**config.mk**
```make
export PLATFORM = asap7
export DESIGN_NAME = spi_io_master
export DESIGN_NICKNAME = d
export VERILOG_FILES = /design/src/rtl/rcpu_io_pkg.sv /design/src/rtl/spi_byte_engine.sv /design/src/rtl/spi_io_master.sv
export SDC_FILE = /design/constraint.sdc
export NUM_CORES = 1
export LEC_CHECK = 0
export ABC_CLOCK_PERIOD_IN_PS = 1130
export BUFFER_PORTS_ARGS = -buffer_cell BUFx2_ASAP7_75t_R
export CORE_ASPECT_RATIO = 0.75
export CORE_MARGIN = 0.75
export CORE_UTILIZATION = 45
export CORNER = WC
export CTS_CLUSTER_SIZE = 40
export DETAILED_ROUTE_END_ITERATION = 7
export PLACE_DENSITY = 0.8
export SYNTH_ARGS = -nofsm -noshare
export SYNTH_HDL_FRONTEND = slang
export SYNTH_SLANG_ARGS = --single-unit
```
**constraint.sdc**
```tcl
# times in ps, capacitances in fF
create_clock -name clk -period 1130 [get_ports clk]
set_clock_uncertainty 5 [all_clocks]
set_input_delay 169.5 -clock clk [delete_from_list [all_inputs] [get_ports clk]]
set_output_delay 169.5 -clock clk [all_outputs]
set_load 1 [all_outputs]
```
**src/rtl/rcpu_io_pkg.sv**
```systemverilog
// rcpu I/O map shared by the bus peripherals: one-hot address bit indices
// (bit 0 is the MSB) plus the SPI master status-word layout and FSM states.
package rcpu_io_pkg;

    localparam int IO_PMOD_BIT = 2;
    localparam int IO_LED_BIT  = 12;
    localparam int IO_UART_BIT = 13;
    localparam int IO_DATA_BIT = 14;
    localparam int IO_CTRL_BIT = 15;

    localparam int STAT_CS_BIT      = 12;
    localparam int STAT_OVERRUN_BIT = 13;
    localparam int STAT_DONE_BIT    = 14;
    localparam int STAT_BUSY_BIT    = 15;

    typedef enum logic [1:0] {
        SPI_IDLE = 2'd0,
        SPI_LOW  = 2'd1,
        SPI_HIGH = 2'd2
    } spi_state_e;

endpackage

```
**src/rtl/spi_byte_engine.sv**
```systemverilog
// Mode-0 MSB-first byte shifter: SCK divider, IDLE/LOW/HIGH FSM, shift
// register and bit counter. Pulses done_pulse on the final SCK fall.
module spi_byte_engine
    import rcpu_io_pkg::*;
#(
    parameter int CLK_DIV = 2
) (
    input  logic       clk,
    input  logic       reset,
    input  logic       start,
    input  logic [7:0] tx_byte,
    input  logic       miso,
    output logic       sck,
    output logic       mosi,
    output logic       busy,
    output logic       done_pulse,
    output logic [7:0] rx_byte
);

    localparam logic [7:0] DIV_LAST = 8'(CLK_DIV - 1);

    spi_state_e state, state_nxt;
    logic [7:0] div_cnt;
    logic [2:0] bit_cnt;
    logic [7:0] shift;
    logic       half_done;

    assign half_done = (div_cnt == DIV_LAST);
    assign busy      = (state != SPI_IDLE);

    always_ff @(posedge clk) begin
        if (reset) begin
            state <= SPI_IDLE;
        end else begin
            state <= state_nxt;
        end
    end

    always_comb begin
        state_nxt  = state;
        done_pulse = 1'b0;
        case (state)
            SPI_IDLE: begin
                if (start) state_nxt = SPI_LOW;
            end
            SPI_LOW: begin
                if (half_done) state_nxt = SPI_HIGH;
            end
            SPI_HIGH: begin
                if (half_done) begin
                    if (bit_cnt == 3'd7) begin
                        state_nxt  = SPI_IDLE;
                        done_pulse = 1'b1;
                    end else begin
                        state_nxt = SPI_LOW;
                    end
                end
            end
            default: state_nxt = SPI_IDLE;
        endcase
    end

    // MISO shifts in on the rise; the next MOSI bit (now shift[7]) goes out on the fall.
    always_ff @(posedge clk) begin
        if (reset) begin
            sck     <= 1'b0;
            mosi    <= 1'b0;
            div_cnt <= 8'd0;
            bit_cnt <= 3'd0;
            shift   <= 8'h00;
            rx_byte <= 8'h00;
        end else begin
            case (state)
                SPI_IDLE: begin
                    if (start) begin
                        shift   <= tx_byte;
                        mosi    <= tx_byte[7];
                        div_cnt <= 8'd0;
                        bit_cnt <= 3'd0;
                    end
                end
                SPI_LOW: begin
                    if (half_done) begin
                        div_cnt <= 8'd0;
                        sck     <= 1'b1;
                        shift   <= {shift[6:0], miso};
                    end else begin
                        div_cnt <= div_cnt + 8'd1;
                    end
                end
                SPI_HIGH: begin
                    if (half_done) begin
                        div_cnt <= 8'd0;
                        sck     <= 1'b0;
                        if (bit_cnt == 3'd7) begin
                            rx_byte <= shift;
                        end else begin
                            bit_cnt <= bit_cnt + 3'd1;
                            mosi    <= shift[7];
                        end
                    end else begin
                        div_cnt <= div_cnt + 8'd1;
                    end
                end
                default: ;
            endcase
        end
    end

endmodule

```
**src/rtl/spi_io_master.sv**
```systemverilog
// rcpu I/O-bus SPI master: bus decode, software-owned chip select, done and
// overrun flags, and the combinational read word for the top-level mux.
module spi_io_master
    import rcpu_io_pkg::*;
#(
    parameter int DATA_BIT = IO_DATA_BIT,
    parameter int CTRL_BIT = IO_CTRL_BIT,
    parameter int CLK_DIV  = 2
) (
    input  logic        clk,
    input  logic        reset,
    input  logic        io_read_enable,
    input  logic        io_write_enable,
    input  logic [0:15] io_address,
    input  logic [0:15] io_write_data,
    output logic [0:15] rdata,
    output logic        busy,
    output logic        spi_sck,
    output logic        spi_mosi,
    output logic        spi_cs_n,
    input  logic        spi_miso
);

    logic        wr_data, wr_ctrl, rd_data;
    logic        start, ctrl_clear, done_pulse;
    logic        done, overrun;
    logic [7:0]  rx_byte;
    logic [0:15] status;

    assign wr_data    = io_write_enable & io_address[DATA_BIT];
    assign wr_ctrl    = io_write_enable & io_address[CTRL_BIT];
    assign rd_data    = io_read_enable & io_address[DATA_BIT];
    assign start      = wr_data & ~busy;
    assign ctrl_clear = wr_ctrl & ~busy & io_write_data[14];

    spi_byte_engine #(
        .CLK_DIV(CLK_DIV)
    ) u_engine (
        .clk       (clk),
        .reset     (reset),
        .start     (start),
        .tx_byte   (io_write_data[8:15]),
        .miso      (spi_miso),
        .sck       (spi_sck),
        .mosi      (spi_mosi),
        .busy      (busy),
        .done_pulse(done_pulse),
        .rx_byte   (rx_byte)
    );

    // Any write during a byte is dropped whole so CS can never move mid-byte.
    always_ff @(posedge clk) begin
        if (reset) begin
            spi_cs_n <= 1'b1;
            done     <= 1'b0;
            overrun  <= 1'b0;
        end else begin
            if (wr_ctrl && !busy) spi_cs_n <= ~io_write_data[15];

            if ((wr_data || wr_ctrl) && busy) begin
                overrun <= 1'b1;
            end else if (ctrl_clear) begin
                overrun <= 1'b0;
            end

            if (done_pulse) begin
                done <= 1'b1;
            end else if (rd_data || ctrl_clear || start) begin
                done <= 1'b0;
            end
        end
    end

    always_comb begin
        status                   = '0;
        status[STAT_CS_BIT]      = ~spi_cs_n;
        status[STAT_OVERRUN_BIT] = overrun;
        status[STAT_DONE_BIT]    = done;
        status[STAT_BUSY_BIT]    = busy;
        rdata                    = '0;
        if (io_address[DATA_BIT]) rdata = rdata | {8'd0, rx_byte};
        if (io_address[CTRL_BIT]) rdata = rdata | status;
    end

endmodule

```
## After elaboration in Yosys (flattened, before gate mapping)

Index checks and enable logic that the tools add are counted.

| storage, ports and cells | value |
|---|---|
| bits in registers | 34 |
| bits of input ports | 37 |
| output and inout port bits | 20 |
| word-level logic and storage cells | 82 |

| operators by class | value |
|---|---|
| add/sub/neg operators | 2 |
| eq/ne operators | 8 |
| multiplexer cells | 31 |
| bitwise logic cells | 10 |
| reduce and logical (&&, ||, !) cells | 21 |

Operators by type and width:

| operator | count |
|---|---|
| 8-bit 2-to-1 mux | 5 |
| 8-bit one-hot mux with 2 select lines | 2 |
| 16-bit 2-to-1 mux | 1 |
| 16-bit by 4-bit OR with 16-bit output | 1 |
| 2-bit nonzero test | 7 |
| 1-bit 2-to-1 mux | 13 |
| 3-bit AND reduction | 4 |
| 3-bit 2-to-1 mux | 3 |
| 8-bit by 1-bit adder with 8-bit output (second input constant) | 1 |
| 8-bit by 1-bit == test with 1-bit output (second input constant) | 1 |
| 1-bit AND | 6 |
| 2-bit 2-to-1 mux | 3 |
| 2-bit one-hot mux with 3 select lines | 1 |
| 3-bit one-hot mux with 2 select lines | 1 |
| 2-bit by 1-bit inequality test with 1-bit output (second input constant) | 2 |
| 2-bit inequality test (second input constant) | 2 |
| 1-bit one-hot mux with 2 select lines | 2 |
| 4-bit AND reduction | 1 |
| 3-bit by 1-bit adder with 3-bit output (second input constant) | 1 |
| 3-bit == test (second input constant) | 1 |
| 1-bit logical OR | 3 |
| 1-bit inverter | 3 |
| 2-bit by 1-bit == test with 1-bit output (second input constant) | 1 |
| 2-bit == test (second input constant) | 1 |
| 5 further kinds | 6 |

## Logic depth before layout (Yosys ltp)

Gate-level depths: netlist of the first run.

| logic depth | value |
|---|---|
| depth after elaboration | 8 |
| gate-level depth with buffers | 9 |
| mapped depth without buffers | 5 |

## Cells and area by module

Synthesis of the first run repeated with hierarchy kept, for this count alone.

| unflattened totals | value |
|---|---|
| cell total of the unflattened synthesis | 258 |
| area, all modules | 31.814 sq um |

Modules (own cells, without submodules):

| module | instances | cells each | area each (sq um) | seq. area each (sq um) |
|---|---|---|---|---|
| spi_byte_engine | 1 | 213 | 27.090 | 9.040 |
| spi_io_master | 1 | 45 | 4.724 | 0.875 |

## Least setup slack after synthesis of the first run

Ideal clock, no wire load.

| timing path | value |
|---|---|
| kind | input -> register |
| start | input io_write_enable |
| end | register u_engine.shift[3] |
| arrival time | 418.9 ps |
| required time | 1,098.2 ps |
| slack | 679.2 ps |
| stages on the path | 7 |
| buffers on the path | 2 |
| path through | AND3x2 -> AND2x4 -> AOI21x1 -> BUFx6f -> NAND2x1 -> OA211x2 -> BUFx6f |

| between the ends | value |
|---|---|
| word-level cells in the longest chain between the ends | 4 |

Ends and longest elaborated chain:

| element | RTL line | source |
|---|---|---|
| from (decl) | spi_io_master.sv:13 | `input logic io_write_enable,` |
| 1-bit AND | spi_io_master.sv:30 | `assign wr_data = io_write_enable & io_address[DATA_BIT];` |
| 1-bit AND | spi_io_master.sv:33 | `assign start = wr_data & ~busy;` |
| 2-bit inequality test (no source line) | -- |  |
| 3-bit AND reduction (no source line) | -- |  |
| to (signal assigned) | spi_byte_engine.sv:76 | `shift <= tx_byte;` |
| to (signal assigned) | spi_byte_engine.sv:86 | `shift <= {shift[6:0], miso};` |
| to (decl) | spi_byte_engine.sv:25 | `logic [7:0] shift;` |

No other way between the ends.
A chain may end at the register's enable or synchronous reset.

## Worst setup path in the final report of the first run

| timing path | value |
|---|---|
| start | register u_engine.state[1] |
| end | output rdata[15] (netlist bit) |

| between the ends | value |
|---|---|
| word-level cells in the longest chain between the ends | 3 |

Ends and longest elaborated chain:

| element | RTL line | source |
|---|---|---|
| from (decl) | spi_byte_engine.sv:22 | `spi_state_e state, state_nxt;` |
| from (signal assigned) | spi_byte_engine.sv:35 | `state <= state_nxt;` |
| 2-bit nonzero test | spi_byte_engine.sv:29 | `assign busy = (state != SPI_IDLE);` |
| 16-bit by 4-bit OR with 16-bit output | spi_io_master.sv:82 | `if (io_address[CTRL_BIT]) rdata = rdata \| status;` |
| 16-bit 2-to-1 mux | spi_io_master.sv:82 |  |
| to (decl) | spi_io_master.sv:16 | `output logic [0:15] rdata,` |

No other way between the ends.

==> results of run 1 <==
## area by class of cell
class	instances	area [um2]	area share, %
clock buffers	7	1.24	4.19
repair buffers	26	1.90	6.41
multi-input cells	136	13.5	45.8
clock inverters	1	0.0729	0.247
inverters	25	1.09	3.70
well taps	50	1.46	4.93
flip-flops and latches	34	9.91	33.5
tie cells	8	0.350	1.18
## worst min-delay path, delay by kind of cell, from the launching register on
kind | cells | cell delay (ps)
flip-flops | 1 | 84
AND/OR/NAND/NOR | 2 | 37
## stage by stage
step                      hold WS, ps  instance area (um2)
after detailed placement         87.7                 28.2
final                            86.6                 29.6
after global routing             90.4                 29.6
after floorplan                  83.3                 29.0
after CTS                        87.3                 29.6
after global placement           86.7                 28.2
## sequential cells by signal, indices dropped and copies added, names as in the netlist
name,cells
overrun,1
u_engine.mosi,1
u_engine.div_cnt,8
spi_cs_n,1
u_engine.state,2
u_engine.shift,8
u_engine.bit_cnt,3
done,1
u_engine.sck,1
u_engine.rx_byte,8
## cells by family (layout without fill, tap and decap cells)
kind of cell              count (synthesis)  in the layout  synth area share [%]
xor gates and xnor gates                  1              1                 0.609
DFF                                      34             34                  34.5
AOI/OAI and AO/OA                        65             65                  24.2
other                                     1              8                 0.152
and+or+nand+nor                          70             70                  22.3
buffers and inverters                    65             59                  18.2
## power groups by stage
| stage | clock (W) | sequential [W] | combinational [W] |
|---|---|---|---|
| after global routing | 0.0000292 | 0.0000313 | 0.0000108 |
| after global placement | 0 | 0.0000324 | 0.00000996 |
| after floorplan | 0 | 0.0000320 | 0.0000116 |
| final | 0.0000279 | 0.0000312 | 0.0000101 |
| after detailed placement | 0 | 0.0000324 | 0.0000101 |
| after CTS | 0.0000282 | 0.0000312 | 0.0000101 |
## Yosys cell counts (2+ instances only)
| cell | count | area [um2] |
|---|---|---|
| AND2x2 | 9 | 0.787 |
| AND3x1 | 6 | 0.525 |
| AND4x2 | 2 | 0.233 |
| AO21x1 | 19 | 1.66 |
| AO22x1 | 4 | 0.525 |
| AO32x1 | 2 | 0.233 |
| AOI21x1 | 7 | 0.816 |
| BUFx2 | 23 | 1.68 |
| BUFx3 | 3 | 0.262 |
| BUFx6f | 12 | 1.75 |
| DFFHQNx1 | 34 | 9.91 |
| INVx1 | 25 | 1.09 |
| NAND2x1 | 27 | 2.36 |
| NOR2x1 | 12 | 1.05 |
| OA211x2 | 20 | 2.33 |
| OA21x2 | 10 | 1.02 |
| OAI21x1 | 3 | 0.350 |
| OR3x1 | 6 | 0.525 |
## path summary, 6_finish.rpt
kind                                          start                   to  slack (ps)  depth (start not counted)
worst max-delay path              u_engine.state[1]            rdata[15]         592                          3
worst min-delay path            u_engine.bit_cnt[2]  u_engine.bit_cnt[2]          87                          2
worst max register to register  u_engine.div_cnt[4]  u_engine.rx_byte[2]         639                          4
worst min register to register  u_engine.bit_cnt[2]  u_engine.bit_cnt[2]          87                          2
## layer usage
metal | share of wire [%] | up-vias | global-route usage, % | wire length [um]
M2 | 44 | 893 | 14.6 | 188
M1 | - | 753 | - | -
M7 | 0 | - | 0 | 0
M4 | 12 | 18 | 2.74 | 53
M3 | 39 | 94 | 10.5 | 169
M6 | 0 | 0 | 0 | 0
M5 | 4.2 | 0 | 2.94 | 18
==> run metrics, run 1 <==
outcome=finished, final reports clean; first-pass GRT wire length=691 um; slew of the pin with the lowest slew margin=229 ps; DP HPWL=321 um; Net Sw Frac=24.6%; die width=10.7 um; fin crit period=538 ps; CP bufs+invs=1; maximum VDD drop=0.000875 V; Synth Cell Area=28.7 um2; CTS tree=built; ys flop type=DFFHQNx1; CTS Hold Bufs=0; sequential fraction of the synthesis area=34.5%; DRC Markers=0; number of H-tree levels=2; vias in the first global route=1,656; final hold viol count=0; max-cap violations=0; row count=25; Final GP Congestion=0.558; share of layout cells above drive strength 1=33.8%; leakage power=370 nW; Final period util=47.6%; final total power=0.0000692 W; Avg Inst Size Synth=0.122 um2; Cell variety after synth=30; critical path type=reg2out; vias per inst=6.13; Pint=0.0000518 W; Comb pwr share=14.6%; #FFs+latches synth=34; CTS Sinks=34; Routed Antenna Nets=0; cells resized by post-CTS repair=0; Worst setup EP type=output pin; pwr dens=2340 nW/um2; Core Util, Final=47.7%; IO Pins=57; Post-CTS Setup Repair Bufs=0; RSZ-0062 raised after global routing=false; Rel. slew slack=28.6%; Setup WS post-layout=592 ps; die area=90.2 um2; dpl ws=640 ps; Final Max Tran Viols=0; clk slew on worst S/H paths=54 ps; worst-skew pair later-pin latency=79 ps; commonest non-fill, non-tap cell in the layout=DFFHQNx1; sequential power share=45.1%; Async S/R FF share, synth=0%; final WL=429 um; Max clock buf depth=2; DR pass1 iterations=4; CP max stage cell=DFFHQNx1; Final setup viols=0; synth warn=1; Fmax achieved=1860 MHz; crit path cell chain=NAND2x1 -> AO22x1 -> BUFx2; Initial Util=46.3%; startpoint types=flop; Hold Crit Class=reg2reg; # port buffers=26; placed cell count=279; Worst Path Arrival=363 ps; Critical Path RT=956 ps; critical path's top delay family=flip-flops; TritonCTS buffer count=5; nets@finish=273; area grow syn2layout=2.95%; WL per Instance=1.49 um; commonest cells after routing, fill and taps aside=DFFHQNx1 (34), BUFx2 (31), NAND2x1 (27); core area=62.0 um2; crit-path max FO=9; Largest stage delay, worst path=135 ps; clock network fraction of total power=40.3%; gr ovfl total=0; Tot GR Track Use=6.24%; Root Driver=BUFx2; Filler Cell Count=311; largest net degree at the start of global routing=27; Synth Instances=236; DR vias=1,758; DR iter-0 viols=18; Die H=8.42 um; Net Switching=0.0000170 W; fin cells=287; # diodes=0; TNS Setup=0 ps
Power figures use the tool's default switching activity.
==> inputs of run 2 (changes only) <==
- ABC_CLOCK_PERIOD_IN_PS: 1130 -> 440
- PLACE_DENSITY: 0.8 -> 0.83
- clock period: 1130 -> 440 ps (I/O delays scaled with it)
==> run metrics, run 2 (synthesis results as in run 1) <==
critical path type=reg2reg; DR WL M4=51 um (-3.8%); startpoint types=flop; vias per inst=6.30 (+2.8%); Worst setup EP type=flop; Initial Util=46.3% (unchanged); share of layout cells above drive strength 1=38.7% (+4.9 points); Filler Cell Count=320 (+2.9%); TritonCTS buffer count=5 (unchanged); IO Pins=57 (unchanged); slew of the pin with the lowest slew margin=87.5 ps (-141 ps); Fmax achieved=2410 MHz; CTS Sinks=34 (unchanged); RSZ-0062 raised after global routing=false; largest net degree at the start of global routing=18 (-33%); Most Crowded Layer GR=M2; crit-path max FO=17 (+8); Worst Path Arrival=489 ps (+125 ps); M2 wire length=195 um (+3.7%); TNS Setup=0 ps (unchanged); fin crit period=415 ps; final hold viol count=0 (unchanged); DP HPWL=347 um (+8.3%); Die H=8.42 um (unchanged); gr ovfl total=0 (unchanged); DR iter-0 viols=42 (+24); die area=90.2 um2 (unchanged); Routed Antenna Nets=0 (unchanged); final WL=478 um (+11%); Core Util, Final=50.2% (+2.5 points); Max clock buf depth=2 (unchanged); maximum VDD drop=0.00206 V (+140%); Rel. slew slack=72.7% (+44 points); nets@finish=292 (+7.0%); Final GP Congestion=0.599 (+7.3%); commonest cells after routing, fill and taps aside=BUFx2 (43), DFFHQNx1 (34), NAND2x1 (27); die width=10.7 um (unchanged); Final period util=94.3%; max-cap violations=0 (unchanged); first-pass GRT wire length=752 um (+8.8%); area grow syn2layout=8.33%; # port buffers=26 (unchanged); DRC Markers=0 (unchanged); # diodes=0 (unchanged); clk slew on worst S/H paths=54 ps (about the same); row count=25 (unchanged); worst-skew pair later-pin latency=81 ps (+2 ps); grt M2 use=15.8% (+1.2 points); CTS tree=built; pwr dens=5830 nW/um2 (+150%); Hold Crit Class=in2reg; leakage power=401 nW (+8.4%); core area=62.0 um2 (unchanged); Top Registers=u_engine.div_cnt: 8 flops, u_engine.rx_byte: 8 flops, u_engine.shift: 8 flops; Global Route M3 Usage=11.7% (+1.2 points); commonest non-fill, non-tap cell in the layout=BUFx2; DR pass1 iterations=2 (-2); vias in the first global route=1,764 (+6.5%); Final setup viols=0 (unchanged); Final Max Tran Viols=0 (unchanged); DR vias=1,927 (+9.6%); outcome=finished, final reports clean; M4 Usage GRT=2.42% (-0.32 points); M3 Wirelength=208 um (+23%); CTS Hold Bufs=0 (unchanged); number of H-tree levels=2 (unchanged); Tot GR Track Use=6.74% (+0.49 points); Critical Path RT=514 ps (-441 ps); WL per Instance=1.56 um (+4.5%); Root Driver=BUFx2
-- run 2: cell count changes in the layout (fill, tap and decap cells not counted) --
cell / previous run / this run
BUFx3: 0 / 6
BUFx6f: 0 / 1
BUFx2: 31 / 43
-- run 2: what timing repair did --
action	CTS	global route
endpoints found under the hold margin	0	0
endpoints found under the setup margin	1	9
resized for setup	0	0
setup buffers	4	2
-- run 2: layer usage --
layer | up-vias | share of wire [%]
M1 | 792 | -
M2 | 1005 | 41
M3 | 107 | 44
M4 | 23 | 11
M5 | 0 | 4.6
M6 | 0 | 0
M7 | - | 0
-- run 2: cell type report --
| class | instances | area (um2) | share of cell area, % |
|---|---|---|---|
| Multi-Input combinational cell | 136 | 13.5 | 43.5 |
| Sequential cell | 34 | 9.91 | 31.9 |
| Timing Repair Buffer | 45 | 3.44 | 11.1 |
| Tap cell | 50 | 1.46 | 4.69 |
| Clock buffer | 7 | 1.24 | 3.99 |
| Inverter | 25 | 1.09 | 3.52 |
| Tie cell | 8 | 0.350 | 1.13 |
| Clock inverter | 1 | 0.0729 | 0.234 |
-- run 2: worst paths after layout --
kind / startpoint / endpoint / slack [ps] / depth (start not counted)
worst max register to register: u_engine.div_cnt[5] / u_engine.rx_byte[0] / 25 / 6
worst min-delay path: reset / u_engine.div_cnt[1] / 39 / 3
worst min register to register: u_engine.bit_cnt[2] / u_engine.bit_cnt[2] / 89 / 2
worst max-delay path: u_engine.div_cnt[5] / u_engine.rx_byte[0] / 25 / 6
-- run 2: through the flow --
step,power (W),cells,setup WS (ps),area [um2],hold WS (ps)
final,0.000181,306,25.2,31.1,39.0
after global routing,0.000186,306,8.64,31.1,39.3
after CTS,0.000181,304,13.7,30.9,38.1
after detailed placement,0.000111,292,31.8,29.2,89.1
after global placement,0.000110,292,38.4,29.2,85.5
after floorplan,0.000111,243,6.15,29.0,83.3
-- run 2: where the power goes --
part | switching [W] | internal (W)
Combinational | 0.0000155 | 0.0000143
Clock | 0.0000265 | 0.0000454
Sequential | 0.00000318 | 0.0000759
Total | 0.0000452 | 0.000136
-- run 2: worst max-delay path: stages, from the launching register on --
cell      delay, ps
DFFHQNx1        106
AND4x1           56
AND4x2           71
AND3x1           45
BUFx3            53
NAND2x1          20
OA211x2          55
==> inputs of run 3 (changes only) <==
- ABC_AREA: default -> 1
- ABC_CLOCK_PERIOD_IN_PS: 440 -> 340
- CORE_UTILIZATION: 45 -> 40
- PLACE_DENSITY: 0.83 -> 0.76
- clock period: 440 -> 340 ps (I/O delays scaled with it)
==> run metrics, run 3 <==
Final setup viols=33 (+33); Root Driver=BUFx2; first-pass GRT wire length=1050 um (+40%); Setup WS post-layout=-27.2 ps (-52.4 ps); core area=78.4 um2 (+26%); # diodes=0 (unchanged); share of layout cells above drive strength 1=36.8% (-1.8 points); fin crit period=367 ps (-47.6 ps); Final period util=108% (+14 points); Filler Cell Count=385 (+20%); cell taking the most area after synthesis=DFFHQNx1; vias per inst=6.09 (-3.4%); Worst R2R Start=u_engine.state[1]; Fmax achieved=2720 MHz (+13%); Synth Cell Area=32.4 um2 (+13%); CP bufs+invs=3 (+2); sequential fraction of the synthesis area=30.6% (-3.9 points); TNS Setup=-576 ps (-576 ps); crit-path max FO=6 (-11); vias in the first global route=2,267 (+29%); maximum VDD drop=0.00258 V (+26%); R2R setup slack=-27 ps (-52 ps); #FFs+latches synth=34 (unchanged); worst-skew pair later-pin latency=79 ps (-3 ps); DR iter-0 viols=16 (-62%); outcome=finished, violations left; Critical Path RT=398 ps (-116 ps); startpoint types=flop; Async S/R FF share, synth=0% (unchanged); Synth Instances=262 (+11%); Rel. slew slack=54.4% (-18 points); max-cap violations=0 (unchanged); FF-to-FF End=u_engine.div_cnt[4]; crit path cell chain=NAND2x2 -> BUFx3 -> NOR2x2 -> BUFx6f -> NOR2x2 -> BUFx3 -> OAI21x1 -> NOR2x1; M2 wire length=276 um (+42%); DR WL M4=59 um (+16%); leakage power=538 nW (+34%); commonest non-fill, non-tap cell in the layout=BUFx2; gr ovfl total=0 (unchanged); RSZ-0062 raised after global routing=true; Routed Antenna Nets=0 (unchanged); ys flop type=DFFHQNx1; nets@finish=378 (+29%); Die H=9.29 um (+10%); Cell variety after synth=27 (-10%); commonest cells after routing, fill and taps aside=BUFx2 (57), INVx1 (34), DFFHQNx1 (32); Core Util, Final=53.0% (+2.8 points); Max clock buf depth=2 (unchanged); DR pass1 iterations=3 (+1); critical path's top delay family=flip-flops; Final Max Tran Viols=0 (unchanged); Tot GR Track Use=7.37% (+0.63 points); die area=110 um2 (+22%); Top Registers=u_engine.div_cnt: 8 flops, u_engine.rx_byte: 8 flops, u_engine.shift: 8 flops; min-delay src=io_write_data[15]; Levels on crit path=8 (+2); final WL=632 um (+32%); clk slew on worst S/H paths=54 ps (about the same); CP max stage cell=DFFHQNx2; Worst Path Arrival=426 ps (-63 ps); top post-synthesis cells by count=INVx1 (36), DFFHQNx1 (34), NOR2x1 (34); slew of the pin with the lowest slew margin=146 ps (+58.5 ps); Yosys top cell area share=30.6% (-3.9 points); Worst Setup SP=u_engine.state[1]; final hold viol count=0 (unchanged); Final GP Congestion=0.554 (-7.5%); WL per Instance=1.59 um (+1.7%); synth warn=1 (unchanged); Largest stage delay, worst path=119 ps (+13 ps); critical path type=reg2reg; IO Pins=57 (unchanged); Hold Crit Class=in2reg; largest net degree at the start of global routing=16 (-2); number of H-tree levels=2 (unchanged); TritonCTS buffer count=5 (unchanged); CTS Sinks=34 (unchanged); pwr dens=5230 nW/um2 (-10%); row count=28 (+12%); area of the multi-input gates=20.0 um2 (+48%); DP HPWL=473 um (+36%); CTS tree=built; violated checks=setup timing; Synth area leaders=DFFHQNx1 (31%), AOI21x1 (10%), NOR2x1 (9.2%), NAND3x1 (8.9%), OAI21x1 (8.6%); Initial Util=41.3% (-5.0 points); Worst setup EP type=flop; most frequent cell after synthesis=INVx1; die width=11.9 um (+11%); DRC Markers=0 (unchanged); DR vias=2,422 (+26%); # port buffers=26 (unchanged); M3 Wirelength=280 um (+35%); Register-to-Register Path Depth=8 (+2); Critical Path End=u_engine.div_cnt[4]; area grow syn2layout=28.2%; register area=9.94 um2 (+0.29%); Avg Inst Size Synth=0.124 um2 (+1.6%)
## run 3: final cells by class
cell class,count,area share [%]
inverters,40,4.74
clock buffers,8,1.83
multi-input cells,173,48.2
repair inverters,1,0.211
flip-flops and latches,34,24.0
repair buffers,78,16.3
tie cells,8,0.843
well taps,56,3.93
## run 3: report_power, final
part           internal [W]  switching [W]  leakage [nW]  total (W)
Sequential        0.0000973     0.00000242          88.6  0.0000998
Combinational     0.0000252      0.0000320           438  0.0000577
Clock             0.0000277      0.0000319          11.8  0.0000597
Total              0.000150      0.0000664           538   0.000217
## run 3: logic make-up after synthesis
kind of cell           synth area share [%]
buffers and inverters                  8.87
AO/OA/AOI/OAI                          28.2
XOR/XNOR                              0.495
AND/OR/NAND/NOR                        31.7
flip-flops                             30.6
other                                 0.135
## run 3: layer usage
metal / track usage [%] / vias to the layer above / share of wire [%]
M1: - / 992 / -
M2: 19.2 / 1292 / 44
M3: 12.8 / 120 / 44
M4: 2.21 / 18 / 9.3
M5: 1.86 / 0 / 2.5
M6: 0 / 0 / 0
M7: 0 / - / 0
## run 3: worst register-to-register path: cells and delay by family (launching register included)
kind | cells | stage delay (ps)
simple gates | 4 | 107
compound gates | 1 | 15
buf+inv | 3 | 106
flops | 1 | 119
## run 3: repair_timing
item                                    4_1_cts  5_1_grt
cloned                                        1        1
resized for setup                            23        8
endpoints found under the setup margin       31       34
hold endpoints to repair                      1        0
setup buffers                                11        4
hold buffers                                  1        0
pin swaps                                    11       12
## run 3: stage by stage
step           cell area (um2)  cells  hold slack (ps)  setup WS (ps)  total power [W]
2_1_floorplan             32.9    269             70.0          -24.6         0.000140
3_3_place_gp              38.4    372             72.9          -13.1         0.000152
3_5_place_dp              38.4    372             74.5          -13.7         0.000153
4_1_cts                   40.8    393             5.78          -22.6         0.000215
5_1_grt                   41.5    398             4.54          -36.4         0.000224
6_report                  41.5    398             6.10          -27.2         0.000217
## run 3: how the worst min path moves through the flow
stage | cells past startpoint | endpoint
finish | 3 | spi_cs_n
floorplan | 2 | spi_cs_n
detailed placement | 1 | u_engine.bit_cnt[2]
CTS | 3 | spi_cs_n
global placement | 1 | u_engine.bit_cnt[2]
global route | 3 | spi_cs_n
